--- src/rtl/usr_sequencer.sv ---
// Command-driven sequencer for a W-bit universal shift register (load/shr/shl/rotr with count).
// Define USR_SEQ_ROTATE_EN to enable op 11 as rotate-right; otherwise op 11 reports cmd_err.
module usr_sequencer #(
    parameter int unsigned W  = 4,
    parameter int unsigned CW = 3
) (
    input  logic          clk,
    input  logic          reset,
    input  logic          cmd_valid,
    output logic          cmd_ready,
    input  logic [1:0]    cmd_op,
    input  logic [CW-1:0] cmd_count,
    input  logic [W-1:0]  cmd_data,
    input  logic          cmd_fill,
    input  logic [W-1:0]  usr_q,
    output logic [1:0]    usr_s,
    output logic [W-1:0]  usr_in,
    output logic          usr_msb,
    output logic          usr_lsb,
    output logic          busy,
    output logic          done,
    output logic          cmd_err
);

`ifdef USR_SEQ_ROTATE_EN
    localparam logic RotateEn = 1'b1;
`else
    localparam logic RotateEn = 1'b0;
`endif

    localparam logic [1:0] StIdle  = 2'd0;
    localparam logic [1:0] StLoad  = 2'd1;
    localparam logic [1:0] StShift = 2'd2;
    localparam logic [1:0] StDone  = 2'd3;

    localparam logic [1:0] OpLoad = 2'b00;
    localparam logic [1:0] OpShr  = 2'b01;
    localparam logic [1:0] OpShl  = 2'b10;
    localparam logic [1:0] OpRotr = 2'b11;

    logic [1:0]    state_q, state_d;
    logic [CW-1:0] remaining_q, remaining_d;
    logic [1:0]    op_q, op_d;
    logic [W-1:0]  data_q, data_d;
    logic          fill_q, fill_d;

    // Only usr_q[0] is needed for rotation feedback.
    logic usr_q_unused;
    assign usr_q_unused = ^usr_q[W-1:1];

    always_comb begin
        state_d     = state_q;
        remaining_d = remaining_q;
        op_d        = op_q;
        data_d      = data_q;
        fill_d      = fill_q;
        case (state_q)
            StIdle: begin
                if (cmd_valid) begin
                    op_d   = cmd_op;
                    data_d = cmd_data;
                    fill_d = cmd_fill;
                    if (cmd_op == OpLoad) begin
                        state_d = StLoad;
                    end else if (cmd_op == OpRotr && !RotateEn) begin
                        state_d = StDone;
                    end else if (cmd_count != '0) begin
                        state_d     = StShift;
                        remaining_d = cmd_count;
                    end else begin
                        state_d = StDone;
                    end
                end
            end
            StLoad: state_d = StDone;
            StShift: begin
                remaining_d = remaining_q - CW'(1);
                if (remaining_q <= CW'(1)) begin
                    state_d     = StDone;
                    remaining_d = '0;
                end
            end
            StDone:  state_d = StIdle;
            default: state_d = StIdle;
        endcase
    end

    always_ff @(posedge clk or posedge reset) begin
        if (reset) begin
            state_q     <= StIdle;
            remaining_q <= '0;
            op_q        <= '0;
            data_q      <= '0;
            fill_q      <= 1'b0;
        end else begin
            state_q     <= state_d;
            remaining_q <= remaining_d;
            op_q        <= op_d;
            data_q      <= data_d;
            fill_q      <= fill_d;
        end
    end

    always_comb begin
        usr_s   = 2'b00;
        usr_in  = data_q;
        usr_msb = 1'b0;
        usr_lsb = 1'b0;
        case (state_q)
            StLoad: usr_s = 2'b11;
            StShift: begin
                case (op_q)
                    OpShr: begin
                        usr_s   = 2'b01;
                        usr_msb = fill_q;
                    end
                    OpShl: begin
                        usr_s   = 2'b10;
                        usr_lsb = fill_q;
                    end
                    OpRotr: begin
                        if (RotateEn) begin
                            usr_s   = 2'b01;
                            usr_msb = usr_q[0];
                        end
                    end
                    default: ;
                endcase
            end
            default: ;
        endcase
    end

    assign cmd_ready = (state_q == StIdle);
    assign busy      = (state_q != StIdle);
    assign done      = (state_q == StDone);
    assign cmd_err   = done && (op_q == OpRotr) && !RotateEn;

endmodule

--- config.mk ---
export PLATFORM = ihp-sg13g2
export DESIGN_NAME = usr_sequencer
export DESIGN_NICKNAME = d
export VERILOG_FILES = /design/src/rtl/usr_sequencer.sv
export SDC_FILE = /design/constraint.sdc
export NUM_CORES = 1
export LEC_CHECK = 0
export BUFFER_PORTS_ARGS = -buffer_cell sg13g2_buf_2
export CORE_AREA = 18 18 81 84
export CTS_BUF_LIST = sg13g2_buf_8
export DETAILED_ROUTE_END_ITERATION = 6
export DIE_AREA = 0 0 99 102
export SLEW_MARGIN = 20
export SYNTH_ARGS = -nofsm -noshare
export SYNTH_HDL_FRONTEND = slang
export SYNTH_SLANG_ARGS = --single-unit
--- constraint.sdc ---
create_clock -name clk -period 1.8 [get_ports clk]
set_input_delay 0.27 -clock clk [delete_from_list [all_inputs] [get_ports clk]]
set_output_delay 0.27 -clock clk [all_outputs]
set_load 0.005 [all_outputs]
--- ihp-sg13g2_excerpts/config.mk ---
# From ihp-sg13g2/config.mk (excerpt)
# A value set with ?= is a default, which the design's own settings replace.
export DONT_USE_CELLS += \
sg13g2_lgcp_1 \
sg13g2_sighold \
sg13g2_slgcp_1 \
sg13g2_dfrbp_2
export MIN_ROUTING_LAYER    ?= Metal2
export MAX_ROUTING_LAYER    ?= Metal5
--- ihp-sg13g2_excerpts/tech.lef ---
# From ihp-sg13g2/lef/sg13g2_tech.lef (excerpt)
LAYER Metal2
  TYPE ROUTING ;
  DIRECTION VERTICAL ;
  PITCH 0.48 ;
  WIDTH 0.20 ;
END Metal2
LAYER Metal3
  TYPE ROUTING ;
  DIRECTION HORIZONTAL ;
  PITCH 0.42 ;
  WIDTH 0.20 ;
END Metal3
LAYER Metal4
  TYPE ROUTING ;
  DIRECTION VERTICAL ;
  PITCH 0.48 ;
  WIDTH 0.20 ;
END Metal4
LAYER Metal5
  TYPE ROUTING ;
  DIRECTION HORIZONTAL ;
  PITCH 0.42 ;
  WIDTH 0.20 ;
END Metal5
# From ihp-sg13g2/lef/sg13g2_stdcell.lef (excerpt)
SITE CoreSite
  CLASS CORE ;
  SIZE 0.48 BY 3.78 ;
END CoreSite
--- ihp-sg13g2_excerpts/setRC.tcl ---
# From ihp-sg13g2/setRC.tcl (excerpt)
# kohm/um and pF/um, for estimates until the routed wires are extracted.
set_layer_rc -layer Metal2 -resistance 2.53519E-03 -capacitance 1.69121E-04
set_layer_rc -layer Metal3 -resistance 1.54329E-03 -capacitance 1.82832E-04
set_layer_rc -layer Metal4 -resistance 6.31424E-04 -capacitance 1.66454E-04
set_layer_rc -layer Metal5 -resistance 6.84051E-04 -capacitance 8.57431E-05
set_wire_rc -signal -resistance 2.07259E-03 -capacitance 1.73072E-04
set_wire_rc -clock -resistance 2.48603E-03 -capacitance 1.44812E-04
--- ihp-sg13g2_excerpts/cells.lib ---
/* An excerpt, not the whole library; the values are those that the flow read. It holds, for a
   selection of cell families, the type with the most total area after synthesis of run 1. Some
   cells of the worst setup path after synthesis of run 1 are included. Delay tables are given for
   some arcs of that path. The other tables are samples, cut to their first index points. Other
   cells, attributes and tables are omitted. */
/* ihp-sg13g2/lib/sg13g2_stdcell_typ_1p20V_25C.lib */
library (sg13g2_stdcell_typ_1p20V_25C) {
  delay_model : table_lookup;
  capacitive_load_unit (1,pf);
  leakage_power_unit : "1pW";
  time_unit : "1ns";
  voltage_unit : "1V";
  nom_temperature : 25;
  nom_voltage : 1.2;
  operating_conditions (sg13g2_stdcell_typ_1p20V_25C) {
    process : 1;
    temperature : 25;
    voltage : 1.2;
  }
  lu_table_template (TIMING_DELAY_7x7ds1) {
    variable_1 : input_net_transition;
    variable_2 : total_output_net_capacitance;
  }
  power_lut_template (passive_POWER_7x1ds1) {
    variable_1 : input_transition_time;
  }
  cell (sg13g2_dfrbpq_1) {
    area : 48.9888;
    cell_leakage_power : 510.516;
    pin (Q) {
      direction : "output";
      function : "IQ";
      max_capacitance : 0.3;
      timing () {
        related_pin : "CLK";
        timing_sense : non_unate;
        timing_type : rising_edge;
        cell_rise (TIMING_DELAY_7x7ds1) {
          index_1 ("0.0186, 0.0966, 0.174, 0.3294, 0.6408, 1.263, 2.5074");
          index_2 ("0.001, 0.0234, 0.039, 0.0648, 0.108, 0.18, 0.3");
          values ( \
            "0.156312, 0.221556, 0.264872, 0.336742, 0.456284, 0.655461, 0.98727", \
            "0.193883, 0.259702, 0.303134, 0.374646, 0.494267, 0.693571, 1.02603", \
            "0.219552, 0.28525, 0.328671, 0.400172, 0.519756, 0.718981, 1.05283", \
            "0.258003, 0.323679, 0.367198, 0.438686, 0.558207, 0.75734, 1.0894", \
            "0.313349, 0.378983, 0.422406, 0.494019, 0.613563, 0.812697, 1.14462", \
            "0.389671, 0.455303, 0.498808, 0.570266, 0.689911, 0.889149, 1.22102", \
            "0.492522, 0.55849, 0.601935, 0.673454, 0.793027, 0.992345, 1.32417" \
          );
        }
      }
    }
    pin (CLK) {
      direction : "input";
      capacitance : 0.00276968;
      internal_power () {
        rise_power (passive_POWER_7x1ds1) {
          index_1 ("0.0186, 0.0966");
          values ( \
            "0.0110468, 0.0106605" \
          );
        }
      }
    }
    pin (D) {
      direction : "input";
      capacitance : 0.00141962;
    }
    pin (RESET_B) {
      direction : "input";
      capacitance : 0.00508666;
    }
    ff (IQ,IQN) {
      clear : "RESET_B'";
      clocked_on : "CLK";
      next_state : "D";
    }
  }
  cell (sg13g2_mux2_1) {
    area : 18.144;
    cell_leakage_power : 246.339;
    pin (X) {
      direction : "output";
      function : "(!S*A0)+(S*A1)";
      max_capacitance : 0.3;
    }
    pin (A0) {
      direction : "input";
      capacitance : 0.00278055;
    }
    pin (A1) {
      direction : "input";
      capacitance : 0.00288461;
    }
    pin (S) {
      direction : "input";
      capacitance : 0.00505031;
    }
  }
  cell (sg13g2_nand2_1) {
    area : 7.2576;
    pin (Y) {
      direction : "output";
      function : "!(A*B)";
      max_capacitance : 0.3;
      timing () {
        related_pin : "B";
        timing_sense : negative_unate;
        timing_type : combinational;
        cell_fall (TIMING_DELAY_7x7ds1) {
          index_1 ("0.0186, 0.0966, 0.174, 0.3294, 0.6408, 1.263, 2.5074");
          index_2 ("0.001, 0.0234, 0.039, 0.0648, 0.108, 0.18, 0.3");
          values ( \
            "0.0350609, 0.128175, 0.191859, 0.297118, 0.473446, 0.766725, 1.25585", \
            "0.0596944, 0.16506, 0.229528, 0.335047, 0.5114, 0.805367, 1.2942", \
            "0.0739712, 0.196359, 0.264002, 0.370969, 0.547623, 0.84148, 1.33094", \
            "0.0923331, 0.247586, 0.323694, 0.43819, 0.618674, 0.913244, 1.40263", \
            "0.116725, 0.327295, 0.421046, 0.55329, 0.750662, 1.05624, 1.54838", \
            "0.151386, 0.445147, 0.56843, 0.735453, 0.970356, 1.31214, 1.83084", \
            "0.202186, 0.606791, 0.781096, 1.00635, 1.30755, 1.72415, 2.31785" \
          );
        }
      }
    }
    pin (A) {
      direction : "input";
      capacitance : 0.00288593;
    }
    pin (B) {
      direction : "input";
      capacitance : 0.00297812;
    }
  }
  cell (sg13g2_nand2b_1) {
    area : 9.072;
    cell_leakage_power : 128.618;
    pin (Y) {
      direction : "output";
      function : "!(!A_N*B)";
      max_capacitance : 0.3;
    }
    pin (A_N) {
      direction : "input";
      capacitance : 0.00224218;
    }
    pin (B) {
      direction : "input";
      capacitance : 0.00302537;
    }
  }
  cell (sg13g2_nor2_1) {
    area : 7.2576;
    pin (Y) {
      direction : "output";
      function : "!(A+B)";
      max_capacitance : 0.3;
      timing () {
        related_pin : "B";
        timing_sense : negative_unate;
        timing_type : combinational;
        cell_rise (TIMING_DELAY_7x7ds1) {
          index_1 ("0.0186, 0.0966, 0.174, 0.3294, 0.6408, 1.263, 2.5074");
          index_2 ("0.001, 0.0234, 0.039, 0.0648, 0.108, 0.18, 0.3");
          values ( \
            "0.0354437, 0.167884, 0.257977, 0.406183, 0.654438, 1.06774, 1.75696", \
            "0.0583183, 0.203188, 0.293381, 0.442158, 0.690831, 1.10461, 1.79402", \
            "0.0706742, 0.236449, 0.327929, 0.476635, 0.725244, 1.14, 1.82824", \
            "0.0875366, 0.294866, 0.395804, 0.54924, 0.798443, 1.21217, 1.90141", \
            "0.110238, 0.382659, 0.507416, 0.682432, 0.944948, 1.36212, 2.05097", \
            "0.139966, 0.503209, 0.664244, 0.885028, 1.19355, 1.64636, 2.34522", \
            "0.178398, 0.659607, 0.878351, 1.16965, 1.5666, 2.11326, 2.89652" \
          );
        }
      }
    }
    pin (A) {
      direction : "input";
      capacitance : 0.00304068;
    }
    pin (B) {
      direction : "input";
      capacitance : 0.00291906;
    }
  }
  cell (sg13g2_o21ai_1) {
    area : 9.072;
    cell_leakage_power : 126.64;
    pin (Y) {
      direction : "output";
      function : "!((A1+A2)*B1)";
      max_capacitance : 0.3;
    }
    pin (A1) {
      direction : "input";
      capacitance : 0.00337155;
    }
    pin (A2) {
      direction : "input";
      capacitance : 0.0033406;
    }
    pin (B1) {
      direction : "input";
      capacitance : 0.00320963;
    }
  }
}
# Use of the excerpt's cells after synthesis of run 1
# synth_cells_by_type
cell	n	total_area_um2
dfrbpq_1	12	587.9
mux2_1	7	127.0
o21ai_1	7	63.5
nand2b_1	6	54.4
nor2_1	6	43.5
nand2_1	1	7.3
types not in the excerpt (14)	24	230.4
total	63	1114.0

# Worst setup path after synthesis of run 1, arc by arc
# Ideal clock, no wire load.
# synth_launch
kind	reg-to-output
launch_clk_at_ns	0.0000
# synth_path_arcs
cell	pins	edges	input_slew_ns	load_cap_pF	arc_delay_ns
dfrbpq_1	CLK -> Q	rise -> rise	0.0000	0.0191	0.2000
nor2b_1	B_N -> Y	rise -> rise	0.0868	0.0151	0.1842
nand2_1	B -> Y	rise -> fall	0.1465	0.0057	0.0933
nor2_1	B -> Y	fall -> rise	0.0588	0.0050	0.0720
# synth_capture
t_arrival_ns	0.5495
required_time_ns	1.5300
setup_slack_ns	0.9805

==> impl_metrics.json, run 1 <==
{
  "ys_types": 20,
  "drtIter0Drc": 40,
  "hold_class": "reg -> reg",
  "crit_type": "reg -> out",
  "synth_area_sq_um": 1110,
  "clock_latency_ns": 0.12,
  "hold_start": "usr_in[3]$_DFFE_PP0P_",
  "placed_cell_area_sq_um": 1340,
  "rr_startpoint": "state_q[0]$_DFFE_PP0P_",
  "maxCapViolations": 0,
  "fin_skew_ns": 0.000320,
  "ys_seq_elements": 12,
  "setup_viol": 0,
  "fmax_mhz": 875,
  "fp.coreArea_sq_um": 4010,
  "drive_above_1_share": 0.319,
  "diodes": 0,
  "cts_setup_buffers": 0,
  "grt_remaining_overflow": 0,
  "dp_cells": 88,
  "clk_path_buf_depth": 2,
  "cts_resized": 0,
  "clkSinkCount": 12,
  "grt_pass1_wl_um": 3760,
  "viasPerCell": 5.74,
  "wl_metal3_um": 1180,
  "wl_metal2_um": 1040,
  "end_kind": "primary output",
  "worst_slew_pin_slew_ns": 0.304,
  "antenna_found_initial": 0,
  "die_h_um": 102,
  "firstDrtPassIters": 4,
  "min_period_ns": 1.14,
  "drv_fanout": 0,
  "clkTransAtPathRegs_ns": 0.03,
  "finalMaxSlewViolations": 0,
  "relSlewSlack": 0.879,
  "nets": 110,
  "instances_no_fill": 91,
  "cts_buffers": 3,
  "tritoncts": "done",
  "sequentialPowerShare": 0.531,
  "crit_arrival_ns": 0.87,
  "dieArea_sq_um": 10100,
  "finalCritPeriodShare": 0.635,
  "synth_fp_nets": 80,
  "postRouteAntennaNets": 0,
  "cts.htree.levels": 1,
  "power.internal_mw": 0.861,
  "critical-path-max-stage-delay_ns": 0.23,
  "grt_max_degree": 9,
  "fin_tns_setup_ns": 0,
  "rsz0062_at_grt": "false",
  "slowest_stage": "dfrbpq_1",
  "status": "complete, no violations",
  "cp_max_fo": 6,
  "dp_slack_ns": 0.797,
  "drc": 0,
  "vias": 522,
  "wl_metal4_um": 15,
  "worst_slack_ns": 0.657,
  "grt_pass1_vias": 604,
  "dp_hpwl_um": 1880,
  "synth-seq-area-share": 0.528,
  "place_congestion": 0.534,
  "holdWs_ns": 0.315,
  "nFillCells": 271,
  "power_density_nw_per_um2": 813,
  "sw_frac_of_total": 0.248,
  "vdd_drop_max_uv": 5710,
  "portBuffers": 24,
  "synth.area.top_cells": "dfrbpq_1 53%, mux2_1 11%, o21ai_1 5.7%",
  "area_delta_synth_final_pct": 26.5,
  "pwr-share-comb": 0.310,
  "ctsHoldBuffers": 0,
  "startpoint_type": "flip-flop",
  "io_pins": 29,
  "hold_violations": 0,
  "row_count": 17,
  "initial_core_util": 0.278,
  "cts_root_buf": "buf_8",
  "synth_top_area_share": 0.528,
  "synthCells": 63,
  "total_power_mw": 1.15,
  "critical_path.cell_chain": "nor2b_1 -> nand2_1 -> nor2_1 -> buf_2",
  "final_core_util": 0.352,
  "total_leakage_power_nw": 170,
  "wire_per_inst_um": 24.6,
  "dieWidth_um": 99,
  "yosysWarnings": 1,
  "switchingPower_mw": 0.284,
  "startpoint": "state_q[1]$_DFFE_PP0P_",
  "cp.required_ns": 1.53,
  "yosysTopAreaCell": "dfrbpq_1",
  "routed_wl_um": 2240,
  "clkPwrFrac": 0.159,
  "syn_avg_cell_area_sq_um": 17.7,
  "track_usage": 0.0341,
  "taps": 0,
  "final_cell_area_sq_um": 1410
}
cells by family (layout without fill, tap and decap cells):
| group | count (synthesis) | count (layout) | synth area share |
|---|---|---|---|
| XOR/XNOR | 1 | 1 | 0.0130 |
| AND/OR/NAND/NOR | 26 | 26 | 0.210 |
| buffers and inverters | 3 | 31 | 0.0147 |
| flip-flops | 12 | 12 | 0.528 |
| AO/OA/AOI/OAI | 14 | 14 | 0.120 |
| multiplexers | 7 | 7 | 0.114 |
path summary, 6_finish.rpt:
| kind | endpoint | slack, ns | cells after the start |
|---|---|---|---|
| setup / recovery | usr_msb | 0.66 | 4 |
| hold / removal | usr_in[3]$_DFFE_PP0P_ | 0.32 | 1 |
| setup reg to reg | remaining_q[2]$_DFFE_PP0P_ | 0.96 | 4 |
| hold reg to reg | usr_in[3]$_DFFE_PP0P_ | 0.32 | 1 |
| max in group asynchronous | remaining_q[1]$_DFFE_PP0P_ | 1.07 | 3 |
| min in group asynchronous | usr_in[0]$_DFFE_PP0P_ | 0.43 | 2 |
area by class of cell:
type | count | area (sq um) | area share
Inverter | 3 | 16.3 | 0.0116
Sequential cell | 12 | 588 | 0.417
Timing Repair Buffer | 25 | 225 | 0.160
Multi-Input combinational cell | 48 | 510 | 0.362
Clock buffer | 3 | 70.8 | 0.0502
cells in the final DEF, fill, tap and decap left out, drive strengths merged:
master | synthesis | layout
nand3 | 2 | 2
and2 | 2 | 2
o21ai | 7 | 7
mux2 | 7 | 7
xnor2 | 1 | 1
buf | 0 | 28
a22oi | 2 | 2
or3 | 1 | 1
dfrbpq | 12 | 12
nor2 | 7 | 7
nor2b | 3 | 3
inv | 3 | 3
or2 | 1 | 1
and3 | 1 | 1
a21oi | 4 | 4
a21o | 1 | 1
nor3 | 1 | 1
nand2 | 2 | 2
nand2b | 6 | 6
power by group through the flow:
stage               Clock [mW]  Combinational [mW]  Sequential, mW
global route             0.195               0.397           0.629
CTS                      0.187               0.360           0.611
finish                   0.182               0.355           0.609
detailed placement           0               0.360           0.612
global placement             0               0.350           0.608
floorplan                    0               0.222           0.595
routing by layer:
metal | share of wire | vias up | global-route usage
Metal2 | 0.47 | 228 | 0.0762
Metal4 | 0.0067 | 0 | 0
Metal1 | - | 287 | -
Metal5 | 0 | - | 0
Metal3 | 0.53 | 7 | 0.0613
cells in the mapped netlist, drive strengths merged:
cell / count
o21ai: 7
a21oi: 4
a21o: 1
and3: 1
xnor2: 1
dfrbpq: 12
a22oi: 2
nor2: 7
nand2: 2
or3: 1
nor3: 1
mux2: 7
or2: 1
and2: 2
nand2b: 6
nand3: 2
nor2b: 3
inv: 3
registers in the layout (all words and copies together), names as in the netlist:
name,cells
op_q,2
fill_q,1
usr_in,4
state_q,2
remaining_q,3
worst max-delay path, delay by kind of cell, from the launching register on:
family        cells  cell delay [ns]
flops             1             0.23
buf+inv           1             0.09
simple gates      3             0.43
Power figures use the tool's default switching activity.
==> run 2: changes to the inputs <==
==> constraint.sdc (replaced) <==
create_clock -name clk -period 1.2 [get_ports clk]
set_input_delay 0.18 -clock clk [delete_from_list [all_inputs] [get_ports clk]]
set_output_delay 0.18 -clock clk [all_outputs]
set_load 0.005 [all_outputs]
==> run 2 against run 1 <==
Net effect: clock-buffer cell count did not move; hold slack worse by 0.069 ns; utilization about the same; final cell count stayed put; via count up 0.96%; critical path depth unchanged; combinational power increased by 50%; sequential share of layout area shrank 0.053 points; wire length up 0.94%; final area increased by 0.13%; critical endpoint unchanged; highest routed layer unchanged.
==> impl_metrics.json, run 2 (synthesis gave the netlist of run 1 again) <==
{
  "portBuffers": 24,
  "switchingPower_mw": 0.428,
  "total_leakage_power_nw": 168,
  "dieArea_sq_um": 10100,
  "grt_max_degree": 9,
  "power.internal_mw": 1.29,
  "area_delta_synth_final_pct": 26.7,
  "startpoint_type": "flip-flop",
  "die_h_um": 102,
  "fin_tns_setup_ns": 0,
  "clk_path_buf_depth": 2,
  "sw_frac_of_total": 0.249,
  "diodes": 0,
  "holdWs_ns": 0.247,
  "track_usage": 0.0346,
  "ctsHoldBuffers": 0,
  "mostFrequentLayoutCells": "25 x buf_2, 12 x dfrbpq_1, 7 x o21ai_1, 7 x mux2_1",
  "clkSinkCount": 12,
  "cts.htree.levels": 1,
  "grt_pass1_wl_um": 3740,
  "nets": 110,
  "dieWidth_um": 99,
  "drc": 0,
  "io_pins": 29,
  "firstDrtPassIters": 4,
  "cts_buffers": 3,
  "fmax_mhz": 968,
  "drtIter0Drc": 46,
  "crit_type": "reg -> out",
  "rsz0062_at_grt": "false",
  "dp_hpwl_um": 1910,
  "sequentialPowerShare": 0.530,
  "viasPerCell": 5.79,
  "largest_reg_flops": 4,
  "min_period_ns": 1.03,
  "crit_arrival_ns": 0.85,
  "wl_metal2_um": 1070,
  "hold_class": "in -> reg",
  "hold_violations": 0,
  "grt_remaining_overflow": 0,
  "ff2ff_path_depth": 4,
  "wl_metal3_um": 1190,
  "clkPwrFrac": 0.160,
  "cts_resized": 0,
  "wire_per_inst_um": 24.8,
  "antenna_found_initial": 0,
  "end_kind": "primary output",
  "vdd_drop_max_uv": 4970,
  "drive_above_1_share": 0.330,
  "power_density_nw_per_um2": 1220,
  "cts_root_buf": "buf_8",
  "postRouteAntennaNets": 0,
  "tritoncts": "done",
  "cts_setup_buffers": 0,
  "finalCritPeriodShare": 0.861,
  "grt_pass1_vias": 577,
  "wl_metal4_um": 2,
  "setup_viol": 0,
  "cp_max_fo": 6,
  "status": "complete, no violations",
  "maxCapViolations": 0,
  "fp.coreArea_sq_um": 4010,
  "taps": 0,
  "row_count": 17,
  "drv_fanout": 0,
  "initial_core_util": 0.278,
  "relSlewSlack": 0.885,
  "finalMaxSlewViolations": 0,
  "place_congestion": 0.533,
  "clkTransAtPathRegs_ns": 0.03,
  "pwr-share-comb": 0.310,
  "vias": 527,
  "fin_skew_ns": 0.000567,
  "worst_slew_pin_slew_ns": 0.288,
  "final_common_cell": "buf_2",
  "cp.required_ns": 1.02,
  "clock_latency_ns": 0.13,
  "routed_wl_um": 2260,
  "whs_path_depth": 2
}
[run 2: cell type report]
| cell class | instances | area [sq um] |
|---|---|---|
| fill | 275 | 2600 |
| sequential | 12 | 588 |
| multi-input combinational | 48 | 510 |
| timing repair buffer | 25 | 227 |
| clock buffer | 3 | 70.8 |
| inverter | 3 | 16.3 |
[run 2: routing by layer]
| metal | track usage | part of all wire | up-vias |
|---|---|---|---|
| Metal1 | - | - | 285 |
| Metal2 | 0.0762 | 0.47 | 240 |
| Metal3 | 0.0632 | 0.53 | 2 |
| Metal4 | 0 | 0.00089 | 0 |
| Metal5 | 0 | 0 | - |
[run 2: through the flow]
stage,utilization,cell area (sq um),cells,power [mW],setup slack [ns]
CTS,0.352,1410,91,1.73,0.164
floorplan,-,1110,63,1.22,0.468
global route,0.352,1410,91,1.83,0.0437
detailed placement,0.334,1340,88,1.45,0.308
finish,0.352,1410,91,1.72,0.167
global placement,0.334,1340,88,1.44,0.306
[run 2: final timing paths]
kind | start | endpoint | slack, ns
worst min register to register | usr_in[1]$_DFFE_PP0P_ | usr_in[1]$_DFFE_PP0P_ | 0.32
worst max-delay path | state_q[1]$_DFFE_PP0P_ | usr_msb | 0.17
worst min-delay path | cmd_data[1] | usr_in[1]$_DFFE_PP0P_ | 0.25
max in group asynchronous | reset | fill_q$_DFFE_PP0P_ | 0.64
min in group asynchronous | reset | usr_in[0]$_DFFE_PP0P_ | 0.35
worst max register to register | state_q[0]$_DFFE_PP0P_ | remaining_q[2]$_DFFE_PP0P_ | 0.35
[run 2: power by group through the flow]
stage               Clock (mW)  Sequential, mW  Combinational (mW)
global placement             0           0.913               0.525
finish                   0.276           0.912               0.533
detailed placement           0           0.918               0.537
global route             0.294           0.936               0.599
CTS                      0.280           0.915               0.540
floorplan                    0           0.893               0.332
[run 2: worst max-delay path: stages, from the launching register on]
cell,delay (ns)
dfrbpq_1,0.23
nor2b_1,0.22
nand2_1,0.11
nor2_1,0.08
buf_2,0.09
